===== src/rtl/timer_pkg.sv =====
// Shared definitions for the timer count register and its control sequencer.
// Latency: n/a (types and defaults only). Backpressure: n/a.
package timer_pkg;

   typedef enum logic [2:0] {
      ST_IDLE   = 3'd0,
      ST_LD_SEL = 3'd1,
      ST_LD_WR  = 3'd2,
      ST_RUN    = 3'd3,
      ST_PAUSE  = 3'd4
   } timer_state_t;

   localparam int WIDTH_DEF    = 8;
   localparam int PRESCALE_DEF = 50;

endpackage


===== src/rtl/edge_det.sv =====
// Rising-edge detector for a pre-synchronised button level.
// Latency: edge is combinational on the level, one register of history.
// Backpressure: none; prev resets high so a level held through reset gives no edge.
module edge_det (
   input  logic clk,
   input  logic rst_n,
   input  logic level,
   output logic rise
);

   logic prev;

   always_ff @(posedge clk) begin
      if (!rst_n) prev <= 1'b1;
      else        prev <= level;
   end

   assign rise = level & ~prev;

endmodule


===== src/rtl/timer_ctrl.sv =====
// Control sequencer driving the timer count register; TIMER_CTRL_LIMIT_EN adds the terminal-count halt.
// Latency: outputs registered; load strobe 2 cycles after the load edge, first run strobe PRESCALE cycles after start.
// Backpressure: none; edges arriving while a load is being sequenced are dropped.
module timer_ctrl
   import timer_pkg::*;
#(
   parameter int WIDTH    = WIDTH_DEF,
   parameter int PRESCALE = PRESCALE_DEF
) (
   input  logic             clk,
   input  logic             rst_n,
   input  logic             start,
   input  logic             stop,
   input  logic             load,
   input  logic [WIDTH-1:0] load_val,
   input  logic [WIDTH-1:0] cnt,
   input  logic [WIDTH-1:0] limit,
   output logic             select,
   output logic             ld_inc,
   output logic [WIDTH-1:0] in,
   output logic             running,
   output logic             done
);

   localparam int            PW       = $clog2(PRESCALE);
   localparam logic [PW-1:0] PSC_LAST = PW'(PRESCALE - 1);

   timer_state_t     state;
   logic [PW-1:0]    psc;
   logic [PW-1:0]    psc_nxt;
   logic [WIDTH-1:0] data;
   logic             start_e;
   logic             stop_e;
   logic             load_e;
   logic             at_limit;

   edge_det u_start_ed (.clk(clk), .rst_n(rst_n), .level(start), .rise(start_e));
   edge_det u_stop_ed  (.clk(clk), .rst_n(rst_n), .level(stop),  .rise(stop_e));
   edge_det u_load_ed  (.clk(clk), .rst_n(rst_n), .level(load),  .rise(load_e));

`ifdef TIMER_CTRL_LIMIT_EN
   assign at_limit = (cnt == limit);
`else
   logic limit_unused;
   assign limit_unused = ^{cnt, limit};
   assign at_limit     = 1'b0;
`endif

   assign psc_nxt = (psc == PSC_LAST) ? '0 : psc + PW'(1);
   assign in      = data;

   // Strobes are computed one cycle ahead so every output is a flop; cnt only
   // moves on our own strobes, so its value now is its value in the strobe cycle.
   always_ff @(posedge clk) begin
      if (!rst_n) begin
         state   <= ST_IDLE;
         psc     <= '0;
         data    <= '0;
         select  <= 1'b0;
         ld_inc  <= 1'b0;
         running <= 1'b0;
         done    <= 1'b0;
      end else begin
         ld_inc <= 1'b0;
         done   <= 1'b0;
         case (state)
            ST_IDLE: begin
               if (!stop_e && load_e) begin
                  state  <= ST_LD_SEL;
                  data   <= load_val;
                  select <= 1'b0;
               end else if (!stop_e && start_e) begin
                  state   <= ST_RUN;
                  psc     <= '0;
                  select  <= 1'b1;
                  running <= 1'b1;
               end
            end
            ST_LD_SEL: begin
               state  <= ST_LD_WR;
               ld_inc <= 1'b1;
            end
            ST_LD_WR: begin
               state <= ST_IDLE;
            end
            ST_RUN: begin
               if (at_limit) begin
                  state   <= ST_IDLE;
                  psc     <= '0;
                  select  <= 1'b0;
                  running <= 1'b0;
                  done    <= 1'b1;
               end else if (stop_e) begin
                  state   <= ST_PAUSE;
                  running <= 1'b0;
               end else begin
                  psc    <= psc_nxt;
                  ld_inc <= (psc_nxt == PSC_LAST);
               end
            end
            ST_PAUSE: begin
               if (stop_e) begin
                  state  <= ST_IDLE;
                  psc    <= '0;
                  select <= 1'b0;
               end else if (load_e) begin
                  state  <= ST_LD_SEL;
                  psc    <= '0;
                  data   <= load_val;
                  select <= 1'b0;
               end else if (start_e) begin
                  state   <= ST_RUN;
                  running <= 1'b1;
                  ld_inc  <= (psc == PSC_LAST) && !at_limit;
               end
            end
            default: begin
               state   <= ST_IDLE;
               psc     <= '0;
               select  <= 1'b0;
               running <= 1'b0;
            end
         endcase
      end
   end

endmodule


===== config.mk =====
export PLATFORM = asap7
export DESIGN_NAME = timer_ctrl
export DESIGN_NICKNAME = d
export VERILOG_FILES = /design/src/rtl/timer_pkg.sv /design/src/rtl/edge_det.sv /design/src/rtl/timer_ctrl.sv
export SDC_FILE = /design/constraint.sdc
export NUM_CORES = 1
export LEC_CHECK = 0
export BUFFER_PORTS_ARGS = -buffer_cell BUFx2_ASAP7_75t_R
export CORE_MARGIN = 1
export CORE_UTILIZATION = 35
export CORNER = TC
export CTS_BUF_LIST = BUFx16f_ASAP7_75t_R
export CTS_CLUSTER_DIAMETER = 15
export DETAILED_ROUTE_END_ITERATION = 6
export PLACE_DENSITY = 0.67
export REMOVE_ABC_BUFFERS = 1
export SYNTH_ARGS = -nofsm -noshare
export SYNTH_HDL_FRONTEND = slang
export SYNTH_HIERARCHICAL = 1
export SYNTH_MINIMUM_KEEP_SIZE = 0
export SYNTH_SLANG_ARGS = --single-unit

===== constraint.sdc =====
# times in ps, capacitances in fF
create_clock -name clk -period 270 [get_ports clk]
set_input_delay 54 -clock clk [delete_from_list [all_inputs] [get_ports clk]]
set_output_delay 54 -clock clk [all_outputs]
set_load 5 [all_outputs]

==> run metrics, run 1 <==
Syn. warnings 35; Worst R2R Path Depth 4; number of fillers in the final layout 254; pre-CTS setup slack roughly 25 ps; DR top layer M5; DRC errors left 0; cts repair resizes 0; Layout area overhead 20.91%; worst hold path stage count 3; min Tclk post-route ~230 ps; DPL Wire Length around 230 µm; register area roughly 6.7 µm²; CTS Buf Count 3; M4 Wirelength between 20 and 25 µm; RSZ-0062 raised after global routing no; CP arrival around 260 ps; CP cell instances NAND2x2 > OR5x1 > AND3x2 > OA221x2; final setup violation count 0; Final Cell Area 22.42 µm²; # IOs 41; top-count cell post-synth INVx1; Yosys top cell area share a little over a third; final WL 296 µm; Diodes inserted 0; CP Capture Type register; Synth cell types 32; die outline width 9.279 µm; core area about 50 µm²; clock-pin slew on the worst setup and hold paths approximately 11 ps; wl on M2 around 120 µm; Worst Path Max Fanout 6; Setup TNS 0 ps; Rel. slew slack between 80 and 90%; Least-Margin Pin Slew slightly above 60 ps; Cell Area, Synth 18.55 µm²; GRT overflow 0; depth of the CTS H-tree 1; Clock Latency Late Sink between 30 and 40 ps; Placed Area 21.42 µm²; crit start category register; Worst VDD drop 4.186 mV; vias in the first global route roughly 1200; die area approximately 86 µm²; CP max stage delay roughly 67 ps; clock tree buffer depth 2; Max Cap Viol 0; FMAX ~4.4 GHz; PD cells 13710 mW/mm²; Multi-input gate area roughly 9.6 µm²; setup bufs post-CTS 0; Root Driver BUFx16f; Post-Synthesis Cells between 100 and 150; Starting Density 36.51%; Antenna Nets Post-Route 0; Post-synth top cells INVx1, DFFHQNx1, OA211x2; first-pass GRT wire length around 500 µm; Leak Pwr just over 20 nW; num rows 26; CTS Hold Buffers Added 0; Initial DRC Count 49; post-synthesis average cell area 0.1253 µm²; vias between 1000 and 1500; fin worst setup slack 43.03 ps; Main synth FF type DFFHQNx1; fraction of final layout cells sized beyond drive strength 1 between 40% and 50%; wire per inst 1.321 µm; CTS sink cnt 23; CTS tree done; die height between 9 and 10 µm; synthesized flop and latch total 23; Yosys top cell by area DFFHQNx1; Hold Path Class input pin to register; I/O Buffers 23; Final GP Congestion 0.4914; Vias/cell about 5.7; sequential-to-total area share from yosys stat a little over a third; top post-synthesis cells by area DFFHQNx1, OA211x2, INVx1; CP max stage cell DFFHQNx1; drt pass-1 iters 4; critical path type register to register; largest net degree at the start of global routing 18; count of pins over their slew limit 0; fin crit share a little over four fifths; Async S/R FF share, synth 0%; GR Util All Layers roughly 4.5%; data required time of the worst path around 300 ps; status completed; DR WL M3 between 100 and 150 µm; Hold Fails Final Rpt 0; Nets 202; clock skew roughly 2.3 ps
[layout by cell type (no fill, tap or decap), types with 3 or more instances in the layout]
cell type,synthesis,routed
BUFx2,4,23
OR3x1,6,6
OA211x2,12,12
INVx2,3,3
INVx1,24,25
NAND2x1,10,10
DFFHQNx1,23,23
BUFx16f,0,3
BUFx3,4,7
OA21x2,5,5
AO21x1,6,6
OR5x1,3,3
AND4x1,4,4
AND3x1,4,4
AND2x2,3,3
NOR2x1,5,5
AOI21x1,5,5
NAND2x2,4,4
AND2x4,3,3
[logic make-up (layout without fill, tap and decap cells)]
kind of cell | count (synthesis) | count (layout) | share of synthesized area (%)
AND/OR/NAND/NOR | 48 | 48 | 26.26
AO/OA/AOI/OAI | 37 | 37 | 23.98
buffers and inverters | 37 | 61 | 11.64
flip-flops | 23 | 23 | 36.16
XOR/XNOR | 2 | 2 | 1.730
other | 1 | 1 | 0.2358
[worst paths after layout]
check	startpoint	end	slack [ps]
hold reg to reg	running$_SDFFE_PN0P_	running$_SDFFE_PN0P_	53
hold / removal	stop	u_stop_ed/prev$_SDFF_PN1_	37
setup reg to reg	state[0]$_SDFFE_PN0P_	psc[1]$_SDFFE_PN0P_	43
setup / recovery	state[0]$_SDFFE_PN0P_	psc[1]$_SDFFE_PN0P_	43
[layout make-up]
cell class	instances	area share, %
clock inverter	1	0.1951
sequential	23	29.91
timing repair buffer	30	10.21
inverter	27	5.462
tap	52	6.762
tie	1	0.1951
clock buffer	3	4.291
multi-input combinational	87	42.98
[worst max-delay path: cells and delay by family (launching register included)]
family | cells | cell delay, ps
simple gates | 3 | 117
flops | 1 | 67
compound gates | 1 | 37
[layer usage]
metal	up-vias	GRT usage (%)
M5	0	1.972
M2	653	9.288
M7	-	0
M1	545	-
M4	21	2.077
M3	54	8.578
M6	0	0
[power breakdown]
| group | leakage, nW | total, mW | internal [mW] | switching, mW |
|---|---|---|---|---|
| clock | 1.56 | 0.114 | 0.0777 | 0.0365 |
| combinational | 14.0 | 0.0736 | 0.0329 | 0.0407 |
| sequential | 5.09 | 0.120 | 0.113 | 0.00659 |
| total | 20.7 | 0.307 | 0.224 | 0.0837 |
[per-stage QoR]
step / power, mW / std cells / hold WS [ps] / util [%]
5_1_grt: 0.3163 / 224 / 36.47 / 44.14
3_3_place_gp: 0.1956 / 220 / 53.36 / 42.16
6_report: 0.3073 / 224 / 36.93 / 44.14
4_1_cts: 0.3096 / 224 / 36.82 / 44.14
3_5_place_dp: 0.1958 / 220 / 53.77 / 42.16
2_1_floorplan: 0.1752 / 138 / 47.93 / -
[sequential cells by signal (all words and copies together), names as in the netlist]
name             count
ld_inc               1
select               1
in                   8
state                3
u_start_ed/prev      1
psc                  6
u_load_ed/prev       1
running              1
u_stop_ed/prev       1
No activity file was read; power rests on OpenSTA's default activity.
==> run 2, diff against run 1 <==
--- a/config.mk
+++ b/config.mk
@@ -12,7 +12,7 @@
 export CTS_BUF_LIST = BUFx16f_ASAP7_75t_R
 export CTS_CLUSTER_DIAMETER = 15
 export DETAILED_ROUTE_END_ITERATION = 6
-export PLACE_DENSITY = 0.67
+export PLACE_DENSITY = 0.7
 export REMOVE_ABC_BUFFERS = 1
 export SYNTH_ARGS = -nofsm -noshare
 export SYNTH_HDL_FRONTEND = slang
==> constraint.sdc (replaced) <==
# times in ps, capacitances in fF
create_clock -name clk -period 200 [get_ports clk]
set_input_delay 40 -clock clk [delete_from_list [all_inputs] [get_ports clk]]
set_output_delay 40 -clock clk [all_outputs]
set_load 5 [all_outputs]
==> run metrics, run 2 (synthesized netlist as in run 1, its figures left out) <==
Cells after DPL 240 (+9.1%); die height 9.279 µm (unchanged); largest net degree at the start of global routing 21 (+3); non-filler instance count after layout 250 (+12%); CTS Hold Buffers Added 0 (unchanged); CTS tree done; CTS sink cnt 23 (unchanged); Worst VDD drop 5.933 mV (+42%); DRC errors left 0 (unchanged); crit start category register; I/O Buffers 23 (unchanged); final setup violation count 18 (+18); fraction of final layout cells sized beyond drive strength 1 50.51% (+9.2 points); critical path type register to register; flip-flop count of the largest register after layout 8 (unchanged); worst hold path stage count 2 (-1); num rows 26 (unchanged); most frequent cells in the layout BUFx3, BUFx2, INVx1, DFFHQNx1, OA211x2; Diodes inserted 0 (unchanged); status complete, but fails checks; Nets 228 (+13%); number of fillers in the final layout 239 (-5.9%); Pwr Total 484.5 µW (+58%); drt pass-1 iters 3 (-1); Worst Path Max Fanout 9 (+3); hold_sp load_val[0]; # IOs 41 (unchanged); register area 6.707 µm² (unchanged); reg-to-reg critical path endpoint psc[2]$_SDFFE_PN0P_; r2r setup slk -15 ps (-58 ps); Hold Path End in[0]$_SDFFE_PN0P_; wire per inst 1.396 µm (+5.6%); fin crit share 107.6% (+24 points); failing checks setup timing; Crit Reg-Reg Startpoint u_stop_ed/prev$_SDFF_PN1_; count of pins over their slew limit 0 (unchanged); FMAX 4.645 GHz (+5.4%); Final Cell Area 25.33 µm² (+13%); die outline width 9.279 µm (unchanged); data required time of the worst path 225 ps (-76 ps); Root Driver BUFx16f; min Tclk post-route 215.3 ps (-11.68 ps); CP arrival 241 ps (-18 ps); first-pass GRT wire length 590 µm (+18%); vias in the first global route 1435 (+16%); Hold Path Class input pin to register; Multi-input gate area 9.754 µm² (+1.2%); clock skew 3.050 ps (+0.7556 ps); final WL 349 µm (+18%); Antenna Nets Post-Route 0 (unchanged); clock-pin slew on the worst setup and hold paths 13 ps (+2 ps); Max Cap Viol 0 (unchanged); vias 1433 (+13%); RSZ-0062 raised after global routing yes; Starting Density 36.51% (unchanged); clock tree buffer depth 2 (unchanged); Least-Margin Pin Slew 70.34 ps (+8.175 ps); Initial DRC Count 27 (-45%); Worst R2R Path Depth 5 (+1); Final GP Congestion 0.5121 (+4.2%); Layout area overhead 36.56%; Vias/cell 5.732 (+0.86%); GRT overflow 0 (unchanged); Clock Latency Late Sink 38 ps (about the same); CTS Buf Count 3 (unchanged); Rel. slew slack 78.02% (-2.6 points); pre-CTS setup slack -22.91 ps (-48.07 ps); DPL Wire Length 260.2 µm (+15%); fin worst setup slack -15.30 ps (-58.32 ps); Leak Pwr 26.21 nW (+27%); Hold Fails Final Rpt 0 (unchanged); core area 50.80 µm² (unchanged); final core utilization 49.86% (+5.7 points); depth of the CTS H-tree 1 (unchanged); hold_ws 34.89 ps (-2.045 ps); PD cells 19130 mW/mm² (+40%); Placed Area 23.34 µm² (+9.0%); most common cell after layout, fill and taps aside BUFx3; Setup TNS -148.2 ps (-148.2 ps); die area 86.10 µm² (unchanged); CP Capture Type register; GR Util All Layers 5.212% (+0.73 points)
-- run 2: cell type report --
type	instances	area share, %
clock buffers	4	5.066
inverters	27	4.893
multi-input cells	87	38.51
flip-flops and latches	23	26.48
well taps	52	5.987
tie cells	1	0.1727
repair buffers	56	18.88
-- run 2: worst max-delay path, stage by stage (launching register included) --
cell and delay [ps]:
DFFHQNx1 53, AND2x4 27, OR2x2 24, AO21x1 25, AND3x2 40, OA31x2 31
-- run 2: power breakdown --
part / switching, mW / internal, mW
Sequential: 0.00870 / 0.152
Clock: 0.0541 / 0.138
Combinational: 0.0631 / 0.0684
Total: 0.126 / 0.359
-- run 2: layer usage --
metal / vias up / routed length (µm) / global-route usage (%)
M7: - / 0 / 0
M6: 0 / 0 / 0
M5: 0 / 17 / 2.071
M4: 24 / 20 / 1.794
M3: 61 / 178 / 10.79
M2: 751 / 132 / 10.61
M1: 597 / - / -
-- run 2: worst max path at each step --
stage,from,to
after global routing,u_stop_ed/prev$_SDFF_PN1_,psc[2]$_SDFFE_PN0P_
after CTS,state[1]$_SDFFE_PN0P_,ld_inc$_SDFF_PN0_
after detailed placement,state[0]$_SDFFE_PN0P_,psc[3]$_SDFFE_PN0P_
final,u_stop_ed/prev$_SDFF_PN1_,psc[2]$_SDFFE_PN0P_
after global placement,state[0]$_SDFFE_PN0P_,psc[3]$_SDFFE_PN0P_
after floorplan,state[0]$_SDFFE_PN0P_,in[0]$_SDFFE_PN0P_
-- run 2: repair_timing --
item	CTS	global route
pin swaps	21	10
resized for setup	3	1
setup buffers	5	1
endpoints found under the setup margin	19	18
cloned	1	0
endpoints found under the hold margin	0	0
==> run 3, diff against run 2 <==
==> constraint.sdc (replaced) <==
# times in ps, capacitances in fF
create_clock -name clk -period 200 [get_ports clk]
set_input_delay 0 -clock clk [delete_from_list [all_inputs] [get_ports clk]]
set_output_delay 0 -clock clk [all_outputs]
set_load 5 [all_outputs]
==> run metrics, run 3 (synthesized netlist as in run 1, its figures left out) <==
# IOs 41 (unchanged); DRC errors left 0 (unchanged); vias 1478 (+3.1%); DPL Wire Length 264 µm (+1.5%); clock skew 2.273 ps (-0.7762 ps); Placed Area 22.99 µm² (-1.5%); vias in the first global route 1496 (+4.3%); PD cells 18630 mW/mm² (-2.6%); depth of the CTS H-tree 1 (unchanged); Worst VDD drop 7.422 mV (+25%); Clock Latency Late Sink 37 ps (about the same); final WL 368 µm (+5.4%); Buf/Inv on CP 1 (+1); fin crit share 107.5% (-0.12 points); most common cell after layout, fill and taps aside BUFx2; clock tree buffer depth 2 (unchanged); r2r setup slk -15 ps (about the same); CTS sink cnt 23 (unchanged); CP max stage delay 64 ps (+12 ps); drt pass-1 iters 2 (-1); first-pass GRT wire length 623 µm (+5.6%); Final GP Congestion 0.4891 (-4.5%); Clock Power Share 39.6% (about the same); FMAX 4.650 GHz (+0.12%); CP max stage cell DFFHQNx1; Multi-input gate area 9.871 µm² (+1.2%); Setup TNS -113.2 ps (+35.01 ps); register area 6.721 µm² (+0.22%); Root Driver BUFx16f; clock-pin slew on the worst setup and hold paths 12 ps (about the same); GRT busiest layer M3; Vias/cell 5.663 (-1.2%); Rel. slew slack 80.05% (+2.0 points); core area 50.80 µm² (unchanged); wire per inst 1.410 µm (+1.0%); RSZ-0062 raised after global routing yes; number of fillers in the final layout 252 (+5.4%); critical path type register to register; CP Capture Type register; Crit Reg-Reg Startpoint state[1]$_SDFFE_PN0P_; Global Route M4 Usage 2.125% (+0.33 points); CTS Buf Count 3 (unchanged); Starting Density 36.51% (unchanged); CP cell instances BUFx6f > OR3x1 > OR3x1 > AOI21x1 > OA211x2; Initial DRC Count 22 (-19%); reg-to-reg critical path endpoint ld_inc$_SDFF_PN0_; flip-flop count of the largest register after layout 8 (unchanged); worst hold path stage count 2 (unchanged); Nets 239 (+4.8%); pre-CTS setup slack -20.65 ps (+2.253 ps); fin worst setup slack -15.05 ps (+0.2498 ps); Leak Pwr 27.19 nW (+3.8%); Reg power frac 33.0% (-0.2 points); I/O Buffers 23 (unchanged); final setup violation count 17 (-1); GR Util All Layers 5.526% (+0.31 points); M3 Use GR 11.69% (+0.90 points); hold_sp rst_n; hold_ws 11.06 ps (-23.83 ps); fraction of final layout cells sized beyond drive strength 1 54.55% (+4.0 points); status complete, but fails checks; NetSw 128.9 µW (+2.4%); most frequent cells in the layout BUFx2, BUFx3, INVx1; die outline width 9.279 µm (unchanged); failing checks setup timing; min Tclk post-route 215.0 ps (-0.2498 ps); Int Power 360.5 µW (+0.54%); crit start category register; Hold Path End psc[3]$_SDFFE_PN0P_; Final Cell Area 26.27 µm² (+3.7%); Gate power share 27.4% (+0.3 points); count of pins over their slew limit 0 (unchanged); CTS tree done; die height 9.279 µm (unchanged); most frequent CP cell OR3x1; die area 86.10 µm² (unchanged); data required time of the worst path 225 ps (about the same); Layout area overhead 41.67%; grt M2 use 10.93% (+0.33 points); GRT overflow 0 (unchanged); num rows 26 (unchanged); Worst R2R Path Depth 5 (unchanged); Top Family by Delay on Critical Path simple AND/OR/NAND/NOR gates; Diodes inserted 0 (unchanged); CP arrival 240 ps (about the same); Hold Path Class input pin to register; Worst Path Max Fanout 4 (-5); Least-Margin Pin Slew 63.84 ps (-6.494 ps); largest net degree at the start of global routing 19 (-9.5%); Max Cap Viol 0 (unchanged); Sw Ratio 26.34% (+0.36 points); Hold Fails Final Rpt 0 (unchanged); Antenna Nets Post-Route 0 (unchanged)
[run 3: through the flow]
| stage | cells | total power [mW] | util (%) |
|---|---|---|---|
| 2_1_floorplan | 138 | 0.2366 | - |
| 3_3_place_gp | 236 | 0.2816 | 45.26 |
| 3_5_place_dp | 236 | 0.2821 | 45.26 |
| 4_1_cts | 258 | 0.4899 | 50.86 |
| 5_1_grt | 261 | 0.5018 | 51.72 |
| 6_report | 261 | 0.4895 | 51.72 |
[run 3: worst register-to-register path: stages, from the launching register on]
cell and delay [ps]:
DFFHQNx1 64, BUFx6f 28, OR3x1 31, OR3x1 38, AOI21x1 14, OA211x2 28
[run 3: timing repair]
action / CTS / global route
hold buffers: 13 / 1
cloned: 1 / 0
hold endpoints to repair: 11 / 1
gates resized for setup: 6 / 4
pin swaps: 20 / 16
setup buffers: 5 / 4
endpoints found under the setup margin: 18 / 19
[run 3: per-layer routing]
metal  up-vias  routed length, µm  share of wire (%)
M5           0                 18                4.9
M7           -                  0                  0
M1         619                  -                  -
M4          28                 20                5.4
M2         771                139                 38
M3          60                190                 52
M6           0                  0                  0
[run 3: power by group through the flow]
stage	combinational (mW)	sequential [mW]	clock [mW]
2_1_floorplan	0.0682	0.168	0
3_3_place_gp	0.117	0.165	0
3_5_place_dp	0.117	0.165	0
4_1_cts	0.134	0.161	0.194
5_1_grt	0.140	0.162	0.200
6_report	0.134	0.161	0.194
[run 3: cell type report]
type	count	area share, %
clock buffers	4	4.883
inverters	27	4.717
repair buffers	67	21.31
multi-input cells	87	37.57
well taps	52	5.771
flip-flops and latches	23	25.58
tie cells	1	0.1665
[run 3: worst max path at each step]
stage	startpoint	endpoint	depth (start not counted)
floorplan	state[0]$_SDFFE_PN0P_	in[0]$_SDFFE_PN0P_	4
global route	state[0]$_SDFFE_PN0P_	psc[4]$_SDFFE_PN0P_	5
detailed placement	state[1]$_SDFFE_PN0P_	ld_inc$_SDFF_PN0_	5
global placement	state[1]$_SDFFE_PN0P_	ld_inc$_SDFF_PN0_	5
CTS	state[1]$_SDFFE_PN0P_	ld_inc$_SDFF_PN0_	5
finish	state[1]$_SDFFE_PN0P_	ld_inc$_SDFF_PN0_	5
